This run uses the IHP SG13G2 PDK with a modified .lib file. The gates' delay, capacitance and power values were changed, so the results differ from those of the original IHP SG13G2. The other PDK files (.lef, .gds, wire RC) are unchanged.

===== config.mk =====
export PLATFORM = ihp-sg13g2
export DESIGN_NAME = amba3_apb_slave_regs
export DESIGN_NICKNAME = d
export VERILOG_FILES = /design/src/rtl/amba3_apb_slave_regs_pkg.sv /design/src/rtl/amba3_apb_slave_regs_wait_ctrl.sv /design/src/rtl/amba3_apb_slave_regs.sv
export SDC_FILE = /design/constraint.sdc
export NUM_CORES = 1
export LEC_CHECK = 0
export BUFFER_PORTS_ARGS = -buffer_cell sg13g2_buf_4
export CORE_ASPECT_RATIO = 0.7
export CORE_MARGIN = 18
export CORE_UTILIZATION = 30
export DETAILED_ROUTE_END_ITERATION = 12
export LIB_FILES = /design/modified/sg13g2_stdcell_typ_1p20V_25C.lib
export PLACE_DENSITY = 0.65
export REMOVE_ABC_BUFFERS = 1
export SLEW_MARGIN = 20
export SYNTH_ARGS = -nofsm -noshare
export SYNTH_HDL_FRONTEND = slang
export SYNTH_HIERARCHICAL = 1
export SYNTH_SLANG_ARGS = --single-unit

===== constraint.sdc =====
create_clock -name pclk -period 1.2 [get_ports pclk]
set_input_delay 0.24 -clock pclk [delete_from_list [all_inputs] [get_ports pclk]]
set_output_delay 0.24 -clock pclk [all_outputs]
set_load 0.05 [all_outputs]

===== src/rtl/amba3_apb_slave_regs_pkg.sv =====
// pkg_amba3: shared types, limits and address helpers for the APB3 slave register bank.
package pkg_amba3;
  typedef enum logic {IDLE, ACCESS} apb_slave_state_t;
  localparam int APB_MAX_WAIT = 15;
  function automatic int apb_word_lsb(input int data_bits);
    return $clog2(data_bits / 8);
  endfunction
endpackage


===== src/rtl/amba3_apb_slave_regs_wait_ctrl.sv =====
// amba3_apb_wait_ctrl: APB3 IDLE/ACCESS FSM, wait-state counter and registered pready.
module amba3_apb_wait_ctrl
  import pkg_amba3::*;
#(
  parameter int WAIT_STATES = 0
) (
  input  logic pclk,
  input  logic preset_n,
  input  logic psel,
  input  logic penable,
  output logic pready,
  output logic setup,
  output logic done,
  output logic load,
  output logic clear
);
  localparam int CW = $clog2(APB_MAX_WAIT + 1);
  apb_slave_state_t state, state_nxt;
  logic [CW-1:0] cnt, cnt_nxt;
  logic pready_nxt;
  always_ff @(posedge pclk or negedge preset_n) begin
    if (!preset_n) begin
      state <= IDLE;
      cnt <= '0;
      pready <= 1'b0;
    end else begin
      state <= state_nxt;
      cnt <= cnt_nxt;
      pready <= pready_nxt;
    end
  end
  always_comb begin
    state_nxt = state;
    cnt_nxt = cnt;
    pready_nxt = pready;
    if (state == IDLE) begin
      if (psel && !penable) begin
        state_nxt = ACCESS;
        cnt_nxt = CW'(WAIT_STATES);
        pready_nxt = (WAIT_STATES == 0);
      end
    end else if (!psel || (penable && pready)) begin
      state_nxt = IDLE;
      pready_nxt = 1'b0;
    end else if (penable) begin
      cnt_nxt = cnt - CW'(1);
      pready_nxt = (cnt == CW'(1));
    end
  end
  assign setup = (state == IDLE) && psel && !penable;
  assign done = (state == ACCESS) && psel && penable && pready;
  // load marks the edge that raises pready; clear marks any edge leaving it low
  assign load = pready_nxt && !pready;
  assign clear = !pready_nxt;
endmodule


===== src/rtl/amba3_apb_slave_regs.sv =====
// amba3_apb_slave_regs: parametrised APB3 slave register bank with wait states and RO registers.
// Define AMBA3_APB_PSLVERR_EN to drive pslverr from invalid transfers; otherwise pslverr is tied to 0.
module amba3_apb_slave_regs
  import pkg_amba3::*;
#(
  parameter int ADDR_BITS = 32,
  parameter int DATA_BITS = 32,
  parameter int NUM_REGS = 16,
  parameter int WAIT_STATES = 0,
  parameter logic [NUM_REGS-1:0] RO_MASK = '0,
  parameter logic [DATA_BITS-1:0] RESET_VALUE = '0
) (
  input  logic pclk,
  input  logic preset_n,
  input  logic [ADDR_BITS-1:0] paddr,
  input  logic psel,
  input  logic penable,
  input  logic pwrite,
  input  logic [DATA_BITS-1:0] pwdata,
  output logic pready,
  output logic [DATA_BITS-1:0] prdata,
  output logic pslverr,
  output logic [NUM_REGS*DATA_BITS-1:0] reg_q,
  input  logic [NUM_REGS*DATA_BITS-1:0] ro_d,
  output logic [NUM_REGS-1:0] wr_pulse
);
  localparam int LSB = apb_word_lsb(DATA_BITS);
  localparam int IW = NUM_REGS > 1 ? $clog2(NUM_REGS) : 1;
  logic setup, done, load, clear;
  logic [ADDR_BITS-1:0] word;
  logic [IW-1:0] cur_idx, lat_idx, idx;
  logic cur_ok, lat_ok, lat_wr, ok, wr;
  logic [DATA_BITS-1:0] lat_wdata, rd_val;
  logic [DATA_BITS-1:0] regs [NUM_REGS];
  amba3_apb_wait_ctrl #(.WAIT_STATES(WAIT_STATES)) u_wait (
    .pclk(pclk),
    .preset_n(preset_n),
    .psel(psel),
    .penable(penable),
    .pready(pready),
    .setup(setup),
    .done(done),
    .load(load),
    .clear(clear)
  );
  assign word = paddr >> LSB;
  assign cur_idx = word[IW-1:0];
  assign cur_ok = (word < ADDR_BITS'(NUM_REGS)) && ((paddr & ADDR_BITS'((1 << LSB) - 1)) == '0)
                  && !(pwrite && RO_MASK[cur_idx]);
  // zero-wait transfers raise pready on the SETUP edge, before the latches hold the request
  assign idx = setup ? cur_idx : lat_idx;
  assign ok = setup ? cur_ok : lat_ok;
  assign wr = setup ? pwrite : lat_wr;
  assign rd_val = (ok && !wr) ? reg_q[idx*DATA_BITS +: DATA_BITS] : '0;
  always_ff @(posedge pclk or negedge preset_n) begin
    if (!preset_n) begin
      lat_idx <= '0;
      lat_ok <= 1'b0;
      lat_wr <= 1'b0;
      lat_wdata <= '0;
    end else if (setup) begin
      lat_idx <= cur_idx;
      lat_ok <= cur_ok;
      lat_wr <= pwrite;
      lat_wdata <= pwdata;
    end
  end
  always_ff @(posedge pclk or negedge preset_n) begin
    if (!preset_n) prdata <= '0;
    else prdata <= load ? rd_val : clear ? '0 : prdata;
  end
`ifdef AMBA3_APB_PSLVERR_EN
  always_ff @(posedge pclk or negedge preset_n) begin
    if (!preset_n) pslverr <= 1'b0;
    else pslverr <= load ? !ok : clear ? 1'b0 : pslverr;
  end
`else
  assign pslverr = 1'b0;
`endif
  always_ff @(posedge pclk or negedge preset_n) begin
    if (!preset_n) begin
      for (int i = 0; i < NUM_REGS; i++) regs[i] <= RESET_VALUE;
      wr_pulse <= '0;
    end else begin
      wr_pulse <= '0;
      if (done && lat_wr && lat_ok) begin
        regs[lat_idx] <= lat_wdata;
        wr_pulse[lat_idx] <= 1'b1;
      end
    end
  end
  for (genvar g = 0; g < NUM_REGS; g++) begin : g_q
    assign reg_q[g*DATA_BITS +: DATA_BITS] = RO_MASK[g] ? ro_d[g*DATA_BITS +: DATA_BITS] : regs[g];
  end
endmodule


===== ihp-sg13g2_excerpts/config.mk =====
# Excerpt of ihp-sg13g2/config.mk
# The design's config.mk overrides what is set with ?=.
export DONT_USE_CELLS += \
sg13g2_lgcp_1 \
sg13g2_sighold \
sg13g2_slgcp_1 \
sg13g2_dfrbp_2
export CORE_MARGIN ?= 17.5
export PLACE_DENSITY ?= 0.65
export MIN_ROUTING_LAYER    ?= Metal2
export MAX_ROUTING_LAYER    ?= Metal5

===== ihp-sg13g2_excerpts/tech.lef =====
# Excerpt of ihp-sg13g2/lef/sg13g2_tech.lef
LAYER Metal1
  TYPE ROUTING ;
  DIRECTION HORIZONTAL ;
  PITCH 0.42 ;
  WIDTH 0.16 ;
END Metal1
LAYER Metal2
  TYPE ROUTING ;
  DIRECTION VERTICAL ;
  PITCH 0.48 ;
  WIDTH 0.20 ;
END Metal2
LAYER Metal3
  TYPE ROUTING ;
  DIRECTION HORIZONTAL ;
  PITCH 0.42 ;
  WIDTH 0.20 ;
END Metal3
LAYER Metal4
  TYPE ROUTING ;
  DIRECTION VERTICAL ;
  PITCH 0.48 ;
  WIDTH 0.20 ;
END Metal4
LAYER Metal5
  TYPE ROUTING ;
  DIRECTION HORIZONTAL ;
  PITCH 0.42 ;
  WIDTH 0.20 ;
END Metal5
# Excerpt of ihp-sg13g2/lef/sg13g2_stdcell.lef
SITE CoreSite
  CLASS CORE ;
  SIZE 0.48 BY 3.78 ;
END CoreSite

===== ihp-sg13g2_excerpts/setRC.tcl =====
# Excerpt of ihp-sg13g2/setRC.tcl
# kohm/um and pF/um, for estimates until the routed wires are extracted.
set_layer_rc -layer Metal2 -resistance 2.53519E-03 -capacitance 1.69121E-04
set_layer_rc -layer Metal3 -resistance 1.54329E-03 -capacitance 1.82832E-04
set_layer_rc -layer Metal4 -resistance 6.31424E-04 -capacitance 1.66454E-04
set_layer_rc -layer Metal5 -resistance 6.84051E-04 -capacitance 8.57431E-05
set_wire_rc -signal -resistance 2.07259E-03 -capacitance 1.73072E-04
set_wire_rc -clock -resistance 2.48603E-03 -capacitance 1.44812E-04

===== ihp-sg13g2_excerpts/modified/cells.lib =====
/* modified .lib (not the original values) */
/* An excerpt, not the whole library; the values are the modified ones that the flow read. Cells:
   for some kinds of gate, the type with the most instances after synthesis. It also covers part of
   the worst setup path after layout. Delay tables are given for some arcs of that path, cut to the
   rows and columns near its slews and loads. Where several tables fit an arc's edges, the slowest
   sets its delay; tables that set no delay on this path are left out. The other tables are samples,
   cut to their first index points. Other cells, attributes and tables are omitted. */
/* /design/modified/sg13g2_stdcell_typ_1p20V_25C.lib (modified) */
library (sg13g2_stdcell_typ_1p20V_25C) {
  delay_model : table_lookup;
  capacitive_load_unit (1,pf);
  leakage_power_unit : "1pW";
  time_unit : "1ns";
  voltage_unit : "1V";
  input_threshold_pct_fall : 50;
  input_threshold_pct_rise : 50;
  nom_voltage : 1.2;
  output_threshold_pct_fall : 50;
  output_threshold_pct_rise : 50;
  slew_lower_threshold_pct_fall : 20;
  slew_lower_threshold_pct_rise : 20;
  slew_upper_threshold_pct_fall : 80;
  slew_upper_threshold_pct_rise : 80;
  power_lut_template (POWER_7x7ds1) {
    variable_1 : input_transition_time;
    variable_2 : total_output_net_capacitance;
  }
  lu_table_template (TIMING_DELAY_7x7ds1) {
    variable_1 : input_net_transition;
    variable_2 : total_output_net_capacitance;
  }
  power_lut_template (passive_POWER_7x1ds1) {
    variable_1 : input_transition_time;
  }
  cell (sg13g2_a21oi_2) {
    area : 14.5152;
    pin (Y) {
      direction : "output";
      function : "!((A1*A2)+B1)";
      timing () {
        related_pin : "B1";
        timing_sense : negative_unate;
        timing_type : combinational;
        when : "(A1 * !A2)";
        cell_fall (TIMING_DELAY_7x7ds1) {
          index_1 ("0.0186, 0.0966");
          index_2 ("0.001, 0.0468");
          values ( \
            "0.0186378, 0.0687361", \
            "0.0367, 0.111589" \
          );
        }
      }
    }
    pin (A1) {
      direction : "input";
      capacitance : 0.00424352;
    }
    pin (A2) {
      direction : "input";
      capacitance : 0.0044386;
    }
    pin (B1) {
      direction : "input";
      capacitance : 0.00411728;
    }
  }
  cell (sg13g2_a22oi_1) {
    area : 10.8486;
    cell_leakage_power : 74.9871;
    pin (Y) {
      direction : "output";
      function : "!((A1*A2)+(B1*B2))";
    }
    pin (A1) {
      direction : "input";
      capacitance : 0.00226564;
    }
    pin (A2) {
      direction : "input";
      capacitance : 0.00225985;
    }
    pin (B1) {
      direction : "input";
      capacitance : 0.00221765;
    }
    pin (B2) {
      direction : "input";
      capacitance : 0.00220123;
    }
  }
  cell (sg13g2_and2_1) {
    area : 9.072;
    cell_leakage_power : 66.0528;
    pin (X) {
      direction : "output";
      function : "(A*B)";
      timing () {
        related_pin : "A";
        timing_sense : positive_unate;
        timing_type : combinational;
        cell_rise (TIMING_DELAY_7x7ds1) {
          index_1 ("0.0186, 0.0966");
          index_2 ("0.001, 0.0234");
          values ( \
            "0.0377896, 0.0769967", \
            "0.0561377, 0.0958996" \
          );
        }
      }
    }
    pin (A) {
      direction : "input";
      capacitance : 0.00170352;
    }
    pin (B) {
      direction : "input";
      capacitance : 0.0016992;
    }
  }
  cell (sg13g2_buf_1) {
    area : 7.2576;
    cell_leakage_power : 58.468;
    pin (X) {
      direction : "output";
      function : "A";
      internal_power () {
        related_pin : "A";
        rise_power (POWER_7x7ds1) {
          index_1 ("0.0186, 0.0966, 0.174");
          index_2 ("0.001, 0.0234");
          values ( \
            "0.00525727, 0.00563447", \
            "0.00500761, 0.00531678", \
            "0.00504256, 0.00526936" \
          );
        }
      }
    }
    pin (A) {
      direction : "input";
      capacitance : 0.00192388;
    }
  }
  cell (sg13g2_buf_2) {
    area : 9.072;
    pin (X) {
      direction : "output";
      function : "A";
      timing () {
        related_pin : "A";
        timing_sense : positive_unate;
        timing_type : combinational;
        cell_rise (TIMING_DELAY_7x7ds1) {
          index_1 ("0.0186, 0.0966");
          index_2 ("0.001, 0.0468, 0.078");
          values ( \
            "0.0325196, 0.0731972, 0.0985809", \
            "0.0542349, 0.0955393, 0.120895" \
          );
        }
      }
    }
    pin (A) {
      direction : "input";
      capacitance : 0.00222637;
    }
  }
  cell (sg13g2_dfrbpq_1) {
    area : 48.9888;
    cell_leakage_power : 280.784;
    pin (Q) {
      direction : "output";
      function : "IQ";
    }
    pin (CLK) {
      direction : "input";
      capacitance : 0.00235423;
      internal_power () {
        rise_power (passive_POWER_7x1ds1) {
          index_1 ("0.0186, 0.0966");
          values ( \
            "0.0106049, 0.0102341" \
          );
        }
      }
    }
    pin (D) {
      direction : "input";
      capacitance : 0.00120668;
    }
    pin (RESET_B) {
      direction : "input";
      capacitance : 0.00432366;
    }
    ff (IQ,IQN) {
      clear : "RESET_B'";
      clocked_on : "CLK";
      next_state : "D";
    }
  }
  cell (sg13g2_dfrbpq_2) {
    area : 50.8032;
    pin (Q) {
      direction : "output";
      function : "IQ";
      timing () {
        related_pin : "CLK";
        timing_sense : non_unate;
        timing_type : rising_edge;
        cell_rise (TIMING_DELAY_7x7ds1) {
          index_1 ("0.0186, 0.0966");
          index_2 ("0.001, 0.0468");
          values ( \
            "0.144032, 0.205751", \
            "0.176324, 0.238035" \
          );
        }
      }
    }
    pin (CLK) {
      direction : "input";
      capacitance : 0.0023622;
    }
    pin (D) {
      direction : "input";
      capacitance : 0.00120979;
    }
    pin (RESET_B) {
      direction : "input";
      capacitance : 0.00436111;
    }
    ff (IQ,IQN) {
      clear : "RESET_B'";
      clocked_on : "CLK";
      next_state : "D";
    }
  }
  cell (sg13g2_inv_1) {
    area : 5.4432;
    cell_leakage_power : 58.593;
    pin (Y) {
      direction : "output";
      function : "!(A)";
      timing () {
        related_pin : "A";
        timing_sense : negative_unate;
        timing_type : combinational;
        cell_rise (TIMING_DELAY_7x7ds1) {
          index_1 ("0.0186, 0.0966");
          index_2 ("0.001, 0.0234, 0.039");
          values ( \
            "0.0131614, 0.054334, 0.0820077", \
            "0.0254934, 0.0815226, 0.110299" \
          );
        }
      }
    }
    pin (A) {
      direction : "input";
      capacitance : 0.00275275;
    }
  }
  cell (sg13g2_mux2_1) {
    area : 18.144;
    cell_leakage_power : 243.876;
    pin (X) {
      direction : "output";
      function : "(!S*A0)+(S*A1)";
      timing () {
        related_pin : "A0";
        timing_sense : positive_unate;
        timing_type : combinational;
        cell_rise (TIMING_DELAY_7x7ds1) {
          index_1 ("0.0186, 0.0966");
          index_2 ("0.001, 0.0234");
          values ( \
            "0.0458799, 0.0868911", \
            "0.0665036, 0.107708" \
          );
        }
      }
      internal_power () {
        related_pin : "S";
        rise_power (POWER_7x7ds1) {
          index_1 ("0.0186, 0.0966");
          index_2 ("0.001, 0.0234, 0.039");
          values ( \
            "0.0102568, 0.0106868, 0.0107179", \
            "0.0101535, 0.0105618, 0.0106278" \
          );
        }
      }
    }
    pin (A0) {
      direction : "input";
      capacitance : 0.002002;
    }
    pin (A1) {
      direction : "input";
      capacitance : 0.00207692;
    }
    pin (S) {
      direction : "input";
      capacitance : 0.00363622;
    }
  }
  cell (sg13g2_nand2_1) {
    area : 7.2576;
    cell_leakage_power : 43.8726;
    pin (Y) {
      direction : "output";
      function : "!(A*B)";
      timing () {
        related_pin : "A";
        timing_sense : negative_unate;
        timing_type : combinational;
        cell_rise (TIMING_DELAY_7x7ds1) {
          index_1 ("0.0966, 0.174");
          index_2 ("0.001, 0.0234, 0.039");
          values ( \
            "0.0419574, 0.124332, 0.167319", \
            "0.0520121, 0.156776, 0.204897" \
          );
        }
      }
    }
    pin (A) {
      direction : "input";
      capacitance : 0.00265506;
    }
    pin (B) {
      direction : "input";
      capacitance : 0.00273987;
    }
  }
  cell (sg13g2_nor2_1) {
    area : 7.2576;
    cell_leakage_power : 59.7049;
    pin (Y) {
      direction : "output";
      function : "!(A+B)";
    }
    pin (A) {
      direction : "input";
      capacitance : 0.00258458;
    }
    pin (B) {
      direction : "input";
      capacitance : 0.0024812;
    }
  }
  cell (sg13g2_nor3_2) {
    area : 16.3296;
    pin (Y) {
      direction : "output";
      function : "!(A+B+C)";
      timing () {
        related_pin : "A";
        timing_sense : negative_unate;
        timing_type : combinational;
        cell_rise (TIMING_DELAY_7x7ds1) {
          index_1 ("0.0186, 0.0966");
          index_2 ("0.001, 0.0468, 0.078");
          values ( \
            "0.0579509, 0.227846, 0.341818", \
            "0.078759, 0.250553, 0.364938" \
          );
        }
      }
    }
    pin (A) {
      direction : "input";
      capacitance : 0.00489574;
    }
    pin (B) {
      direction : "input";
      capacitance : 0.00488903;
    }
    pin (C) {
      direction : "input";
      capacitance : 0.00473607;
    }
  }
  cell (sg13g2_nor4_2) {
    area : 21.7728;
    pin (Y) {
      direction : "output";
      function : "!(A+B+C+D)";
      timing () {
        related_pin : "C";
        timing_sense : negative_unate;
        timing_type : combinational;
        cell_rise (TIMING_DELAY_7x7ds1) {
          index_1 ("0.0186, 0.0966");
          index_2 ("0.001, 0.0468");
          values ( \
            "0.0759364, 0.3042", \
            "0.095587, 0.325882" \
          );
        }
      }
    }
    pin (A) {
      direction : "input";
      capacitance : 0.00489505;
    }
    pin (B) {
      direction : "input";
      capacitance : 0.00485959;
    }
    pin (C) {
      direction : "input";
      capacitance : 0.00482125;
    }
    pin (D) {
      direction : "input";
      capacitance : 0.00470387;
    }
  }
  cell (sg13g2_o21ai_1) {
    area : 9.072;
    cell_leakage_power : 93.7136;
    pin (Y) {
      direction : "output";
      function : "!((A1+A2)*B1)";
      timing () {
        related_pin : "A1";
        timing_sense : negative_unate;
        timing_type : combinational;
        cell_rise (TIMING_DELAY_7x7ds1) {
          index_1 ("0.0186, 0.0966");
          index_2 ("0.001, 0.0234, 0.039");
          values ( \
            "0.0481259, 0.161011, 0.238308", \
            "0.0686508, 0.184343, 0.261844" \
          );
        }
      }
    }
    pin (A1) {
      direction : "input";
      capacitance : 0.00330412;
    }
    pin (A2) {
      direction : "input";
      capacitance : 0.00327379;
    }
    pin (B1) {
      direction : "input";
      capacitance : 0.00314544;
    }
  }
  cell (sg13g2_or2_1) {
    area : 9.072;
    cell_leakage_power : 114.895;
    pin (X) {
      direction : "output";
      function : "(A+B)";
      timing () {
        related_pin : "A";
        timing_sense : positive_unate;
        timing_type : combinational;
        cell_rise (TIMING_DELAY_7x7ds1) {
          index_1 ("0.0186, 0.0966");
          index_2 ("0.001, 0.0234");
          values ( \
            "0.057494, 0.124788", \
            "0.095401, 0.163229" \
          );
        }
      }
    }
    pin (A) {
      direction : "input";
      capacitance : 0.00175281;
    }
    pin (B) {
      direction : "input";
      capacitance : 0.00163096;
    }
  }
  cell (sg13g2_tielo) {
    area : 7.2576;
    cell_leakage_power : 44.543;
    pin (L_LO) {
      direction : "output";
      function : "0";
    }
  }
}

# results with the modified .lib
Word-level counts from Yosys, hierarchy flattened --
Memories as Yosys holds them, arrays and structs flattened. Cells that the tools add are included.
Cells by class: $add $sub $neg 1, multipliers 0, divide/modulo/power cells 0, order comparisons 6, eq/ne operators 3, shift operators 1, mux-type cells 24, bitwise logic cells 2, reduce and logical (&&, ||, !) cells 27
Operator list (count):
- $bwmux 512 | 1
- $shiftx 512x10->32 | 1
- $demux 32 s4 | 1
- $mux 32 | 4
- $logic_not 32->1 | 1
- $lt 30x5->1 const B | 1
- $mux 4 | 5
- $logic_and 1x1->1 | 16
- $mux 16 | 1
- $mux 1 | 11
- $lt 4x5->1 const B | 2
- $logic_not 1->1 | 6
- $ge 5x5->1 const B | 1
- $lt 5x1->1 const B | 1
- $not 4->5 | 1
- $demux 1 s4 | 1
- $eq 4x1->1 const B | 1
- $ge 4x1->1 const B | 1
- $ne 2x2->1 const B | 2
- $reduce_bool 2->1 | 2
- $sub 4x1->4 const B | 1
- $reduce_and 3->1 | 1
- $logic_or 1x1->1 | 1
- $not 1->1 | 1
Storage, ports and cells: bits in registers 604, latch bits 0, RAM bits 0, ROM bits 16, bits of input ports 581, output and inout bits 562, word-level logic and storage cells 90, memories 1
Memories:
- (no name shown) | words 16, bits a word 1, read ports 1, clocked after memory_dff 0, wr ports 0, RTL line amba3_apb_slave_regs.sv:49 | && !(pwrite && RO_MASK[cur_idx]);

Logic depth before layout (Yosys ltp) --
depth after elaboration 9, mapped depth 15, gate-level depth less buffers 10

Hierarchy --
The synthesis kept the hierarchy.
Modules (own cells, without submodules):
- amba3_apb_slave_regs | instances 1, cells an instance 1936, area each 49080.0 um^2, seq. area each 29295.3 um^2
- amba3_apb_wait_ctrl | instances 1, cells an instance 55, area each 774.7 um^2, seq. area each 293.9 um^2

Worst setup path before layout --
No wires, ideal clock.
path kind input to register, from in psel, to reg prdata[0], library setup time 0.102 ns, arrival 1.097 ns, data required time 1.098 ns, slack 0.001 ns, stages 14, buffers on the path 5, cell sequence inv_1 nor3_1 buf_8 and2_1 a21oi_1 buf_2 inv_1 buf_4 buf_2 buf_2 mux4_1 mux2_1 a22oi_1 nand2_1
Between the ends: cells in the longest elaborated chain, start to end 7, elaborated cells between the ends (all ways) 19, those cells by class shift: 1; mux: 8; reduce/logical: 10
Ends and longest elaborated chain:
- start: declaration | RTL line amba3_apb_slave_regs.sv:16 | input logic psel,
- $logic_and 1x1->1 (*) (2 in a row) | RTL line amba3_apb_slave_regs_wait_ctrl.sv:50 | assign setup = (state == IDLE) && psel && !penable;
- via setup | RTL line amba3_apb_slave_regs.sv:29 | logic setup, done, load, clear;
- branches (longest 3 deep; another with $shiftx 512x10->32)
- $mux 32 (*) | RTL line amba3_apb_slave_regs.sv:54 | assign rd_val = (ok && !wr) ? reg_q[idx*DATA_BITS +: DATA_BITS] : '0;
- $mux 32 (*) | RTL line amba3_apb_slave_regs.sv:70 | else prdata <= load ? rd_val : clear ? '0 : prdata;
- end signal: assignment | RTL line amba3_apb_slave_regs.sv:70
- end: declaration | RTL line amba3_apb_slave_regs.sv:21 | output logic [DATA_BITS-1:0] prdata,
Mark *: on every way through the listed nets, which the timed path passes. A chain may end at the register's enable or synchronous reset.

Final worst setup path --
from reg u_wait.state, to reg prdata[6]
Between the ends: elaborated cells between the ends (all ways) 15, those cells by class shift: 1; mux: 6; bitwise: 1; reduce/logical: 7
RTL lines:
- start: declaration | RTL line amba3_apb_slave_regs_wait_ctrl.sv:18 | apb_slave_state_t state, state_nxt;
- start signal: assignment | RTL line amba3_apb_slave_regs_wait_ctrl.sv:27 | state <= state_nxt;
- $mux 1 (*) | RTL line amba3_apb_slave_regs_wait_ctrl.sv:36 | if (state == IDLE) begin
- $logic_and 1x1->1 (*) | RTL line amba3_apb_slave_regs_wait_ctrl.sv:53 | assign load = pready_nxt && !pready;
- via load | RTL line amba3_apb_slave_regs.sv:29
- $mux 32 or $reduce_bool 2->1 (tied branches)
The timed path passes the listed nets; every way through them passes the cells marked *.

Use of the excerpt's cells after synthesis --
Instances and area:
- mux2_1 | count 673, area 12210.9 um^2
- dfrbpq_1 | count 604, area 29589.2 um^2
- buf_1 | count 151, area 1095.9 um^2
- nor2_1 | count 108, area 783.8 um^2
- nand2_1 | count 104, area 754.8 um^2
- buf_2 | count 49, area 444.5 um^2
- a22oi_1 | count 36, area 390.5 um^2
- or2_1 | count 33, area 299.4 um^2
- inv_1 | count 17, area 92.5 um^2
- o21ai_1 | count 8, area 72.6 um^2
- and2_1 | count 6, area 54.4 um^2
- nor4_2 | count 2, area 43.5 um^2
- nor3_2 | count 2, area 32.7 um^2
- a21oi_2 | count 2, area 29.0 um^2
- tielo | count 1, area 7.3 um^2
- types not in the excerpt (18) | count 195, area 3953.6 um^2
- all cells | count 1991, area 49854.7 um^2

Worst setup path after layout, arc by arc --
With extracted wires. A load is pins plus wire; the timer also models wire resistance, so a delay can differ from the table's value at that load.
Launch: path kind register to register, launch clock arrival 0.1690 ns
Arc by arc:
- dfrbpq_2 | pins CLK -> Q, transitions rise -> rise, wire delay to the input 0.0000 ns, slew at the input 0.0142 ns, fanout 2, load 0.0166 pF, cell delay 0.1632 ns, output arrival 0.3323 ns
- buf_8 | pins A -> X, transitions rise -> rise, wire delay to the input 0.0001 ns, slew at the input 0.0400 ns, fanout 7, load 0.0371 pF, cell delay 0.0465 ns, output arrival 0.3788 ns
- nand2_2 | pins A -> Y, transitions rise -> fall, wire delay to the input 0.0006 ns, slew at the input 0.0183 ns, fanout 2, load 0.0084 pF, cell delay 0.0421 ns, output arrival 0.4216 ns
- nor4_2 | pins C -> Y, transitions fall -> rise, wire delay to the input 0.0001 ns, slew at the input 0.0370 ns, fanout 1, load 0.0057 pF, cell delay 0.1040 ns, output arrival 0.5257 ns
- a21oi_2 | pins B1 -> Y, transitions rise -> fall, wire delay to the input 0.0000 ns, slew at the input 0.0914 ns, fanout 1, load 0.0079 pF, cell delay 0.0466 ns, output arrival 0.5723 ns
- nor3_2 | pins A -> Y, transitions fall -> rise, wire delay to the input 0.0001 ns, slew at the input 0.0479 ns, fanout 2, load 0.0089 pF, cell delay 0.0952 ns, output arrival 0.6676 ns
- nand3_1 | pins B -> Y, transitions rise -> fall, wire delay to the input 0.0001 ns, slew at the input 0.0797 ns, fanout 1, load 0.0067 pF, cell delay 0.1056 ns, output arrival 0.7732 ns
- a21oi_2 | pins B1 -> Y, transitions fall -> rise, wire delay to the input 0.0001 ns, slew at the input 0.0786 ns, fanout 2, load 0.0088 pF, cell delay 0.0786 ns, output arrival 0.8519 ns
- buf_2 | pins A -> X, transitions rise -> rise, wire delay to the input 0.0001 ns, slew at the input 0.0644 ns, fanout 1, load 0.0146 pF, cell delay 0.0573 ns, output arrival 0.9092 ns
- buf_8 | pins A -> X, transitions rise -> rise, wire delay to the input 0.0004 ns, slew at the input 0.0240 ns, fanout 4, load 0.0643 pF, cell delay 0.0464 ns, output arrival 0.9561 ns
- buf_2 | pins A -> X, transitions rise -> rise, wire delay to the input 0.0023 ns, slew at the input 0.0260 ns, fanout 6, load 0.0450 pF, cell delay 0.0728 ns, output arrival 1.0311 ns
- nand4_1 | pins A -> Y, transitions rise -> fall, wire delay to the input 0.0018 ns, slew at the input 0.0583 ns, fanout 1, load 0.0117 pF, cell delay 0.1513 ns, output arrival 1.1842 ns
- nand2_1 | pins A -> Y, transitions fall -> rise, wire delay to the input 0.0002 ns, slew at the input 0.1539 ns, fanout 1, load 0.0016 pF, cell delay 0.0520 ns, output arrival 1.2364 ns
End of the path: arrival 1.2364 ns, data required time 1.2716 ns, slack 0.0352 ns

# results with the modified .lib
==> results list <==
* Dominant combinational cell family by area after synthesis: multiplexers
- Category of the worst setup path launch point: register
* Total leakage power: 5.00 uW
- On the final layout, the worst clock skew is 0.0188 ns.
- The routed layout has 19600 vias.
* Die area: 197000 um^2
- Counting every sink on the clock net gives 604.
- CTS root buf: buf_16
- Count of TritonRoute iterations in the first routing pass: 4
- The post-route netlist has 32.6% of its cells at a drive strength greater than 1.
- The floorplan step defined a core boundary enclosing 164000 um^2.
- The number of endpoints with negative hold slack in the final report was 0.
- Sequential cell area fraction in the yosys report: 59.4%
- Number of placed instances, taps included: 2929
- The final critical path takes up 97.1% of the cycle.
* Nets: 3634
* Total standard cell area after synthesis: 49900 um^2
- Arrival time reported for the critical path endpoint: 1.24 ns
* Routed wire length: 155000 um
- Across the VDD grid, the largest voltage drop is 13.0 mV.
* Tapcell Cnt: 0
- For the worst setup path, the data required time is 1.27 ns.
- The number of clock buffers added by TritonCTS is 93.
* Initial antenna violation count: 0
- Violated checks: max-fanout violations
- Weighted congestion reported at the end of routability-driven placement: 0.584
* Rel. slew slack: 92.1%
- RSZ-0062 raised after global routing: true
- For this run, design rule violations remaining after detail routing come to 0.
- Drt initial violations: 808
- Vias in the first global route: 21800
- After clock tree synthesis, the clock-pin slew on the worst setup and hold paths is 0.01 ns.
* Share of the synthesized area in compound gates (AO/OA/AOI/OAI): 1.18%
- Yosys printed 4 warnings.
- Total congestion overflow after global routing: 0
- After synthesis, the share of cell area in mux cells is 29.4%.
- At the pin with the least slew margin, the transition time is 0.199 ns.
* Core occupancy in the finished layout: 40.6%
- The floorplan step set the die height to 377 um.
- Hold crit path type: in -> reg
* Global router's overall resource usage: 9.90%
- Averaged over all synthesized cells, the footprint is 25.0 um^2.
* Number of storage elements in the synthesis netlist: 604
- Summing the areas of all xor and xnor instances in the mapped netlist gives 0% of the synthesized area.
- Status: complete, but fails checks
- Slew Viols, Final: 0
- Ports: 1143
- Clock latency on the worst-skew pair: 0.19 ns
- Most used routing layer: Metal2
- Static timing analysis puts the maximum clock frequency at 859 MHz.
- Area growth syn-to-layout: 33.4%
* Non-filler cells in the finished layout: 3056
* Power, Total: 47500 uW
* Area fraction in and, or, nand and nor cells after synthesis: 6.13%
- Final hold analysis gives a worst-case slack of 0.175 ns.
- Distinct cell type count of the synthesized netlist: 33
- CTS built an H-tree with a depth of 4.
* Gate count after technology mapping: 1991
* Initial Util: 30.4%
* GR Util Metal4: 0%
- The number of max-fanout violations in the final report was 1.
- For this run, global-route usage on Metal3 was measured as 19.5%.
- The routed design could run at a clock period as short as 1.16 ns.
- After detailed routing, the number of vias per cell comes to 6.40.
- Routed wire length per instance: 50.7 um
* Number of diodes added for antenna fixing: 0
* First-pass GRT wire length: 211000 um
- TritonCTS built the clock tree.
- CTS max path bufs: 3
* Width of the die: 523 um
- Global routing used 20.0% of the available Metal2 tracks.
- Of all nets on the critical path, the largest fanout is 7.
- Entering global routing, the biggest net connects 17 pins.
* Count of max-cap constraint violations: 0
- The worst setup path is of the reg -> reg kind.
- The count of nets left with antenna violations once routing finished came out at 0.
- Port Buffer Count: 629
- Among all flip-flop cells after synthesis, the most frequent one is dfrbpq_1.
* CTS hold repair buffers: 0
* Setup total negative slack: 0 ns
- The worst setup path is captured at a register.
- The floorplan has 89 rows.
* Power per cell area: 714 nW/um^2
- Half-perimeter wire length after placement: 125000 um
- Endpoints failing setup: 0
==> report_power, final <==
part           internal, uW  total, uW  switching (uW)
clock network         10800      16500            5660
logic                  2110       4180            2080
registers             26600      26800             169
total                 39600      47500            7910
==> synthesized netlist by cell type (2+ instances only) <==
| cell type | count | area share, % |
|---|---|---|
| a21oi_2 | 2 | 0.058 |
| dfrbpq_1 | 604 | 59 |
| o21ai_1 | 8 | 0.15 |
| nand4_1 | 34 | 0.74 |
| nor2_1 | 108 | 1.6 |
| buf_16 | 4 | 0.36 |
| a21oi_1 | 9 | 0.16 |
| inv_1 | 17 | 0.19 |
| buf_8 | 4 | 0.19 |
| and2_1 | 6 | 0.11 |
| buf_2 | 49 | 0.89 |
| mux2_1 | 673 | 24 |
| nand2b_1 | 8 | 0.15 |
| nor4_1 | 8 | 0.17 |
| nor2b_1 | 8 | 0.15 |
| or2_1 | 33 | 0.60 |
| mux4_1 | 64 | 4.9 |
| buf_4 | 4 | 0.12 |
| nor4_2 | 2 | 0.087 |
| nor3_1 | 7 | 0.13 |
| buf_1 | 151 | 2.2 |
| a22oi_1 | 36 | 0.78 |
| nor3_2 | 2 | 0.066 |
| nand2_1 | 104 | 1.5 |
| nand3_1 | 38 | 0.69 |
==> metrics by stage <==
step / instance area (um^2) / setup WS, ns
5_1_grt: 66500 / -0.0264
4_1_cts: 65900 / 0.000403
2_1_floorplan: 48000 / -2.93
6_report: 66500 / 0.0352
3_5_place_dp: 61300 / -0.410
3_3_place_gp: 61300 / -0.424
==> cells by family after synthesis <==
group                  after synthesis
multiplexers                       737
flip-flops                         604
AND/OR/NAND/NOR                    364
buffers and inverters              229
AO/OA/AOI/OAI                       56
other                                1
==> routing by layer <==
metal | routed length [um] | up-vias
Metal1 | - | 9743
Metal2 | 70300 | 9611
Metal3 | 83600 | 215
Metal4 | 1090 | 4
Metal5 | 6 | -
==> cell usage in the layout (no fill, tap or decap), types with 15 or more instances in the layout <==
cell	count
or2_1	33
nand4_1	34
nand2_1	102
inv_1	15
dfrbpq_1	603
buf_1	314
mux2_1	673
buf_2	186
a22oi_1	36
mux4_1	64
nand3_1	38
nor2_1	102
buf_16	98
buf_4	666
==> area by class of cell <==
cell class                      instances  area [um^2]
Fill cell                            9476        97300
Sequential cell                       604        29600
Multi-Input combinational cell       1157        18400
Timing Repair Buffer                 1179        14000
Clock buffer                           97         4400
Inverter                               17         99.8
Clock inverter                          1         10.9
Tie cell                                1         7.26
==> repair_timing <==
action,CTS,global route
setup endpoints to repair,415,315
pin swaps,11,18
gates resized for setup,35,77
setup buffers,12,19
==> flip-flops by register name (all words and copies together), names as in the netlist <==
signal	cells
lat_ok	1
prdata	32
lat_wdata	32
reg_q	512
lat_wr	1
u_wait/pready	1
wr_pulse	16
u_wait/state	1
lat_idx	4
u_wait/cnt	4
==> final timing paths <==
path,startpoint,endpoint,slack (ns),cells past startpoint
setup / recovery,u_wait/state,prdata[6],0.04,12
hold / removal,pwdata[21],lat_wdata[21],0.18,2
setup reg to reg,u_wait/state,prdata[6],0.04,12
hold reg to reg,lat_wdata[27],reg_q[219],0.22,1
max in group asynchronous,preset_n,reg_q[434],0.50,5
min in group asynchronous,preset_n,reg_q[295],0.32,2
==> critical path, stage by stage (launching register included) <==
cell	delay [ns]
dfrbpq_2	0.16
buf_8	0.05
nand2_2	0.04
nor4_2	0.10
a21oi_2	0.05
nor3_2	0.10
nand3_1	0.11
a21oi_2	0.08
buf_2	0.06
buf_8	0.05
buf_2	0.07
nand4_1	0.15
nand2_1	0.05
No activity file was read; power rests on OpenSTA's default activity.
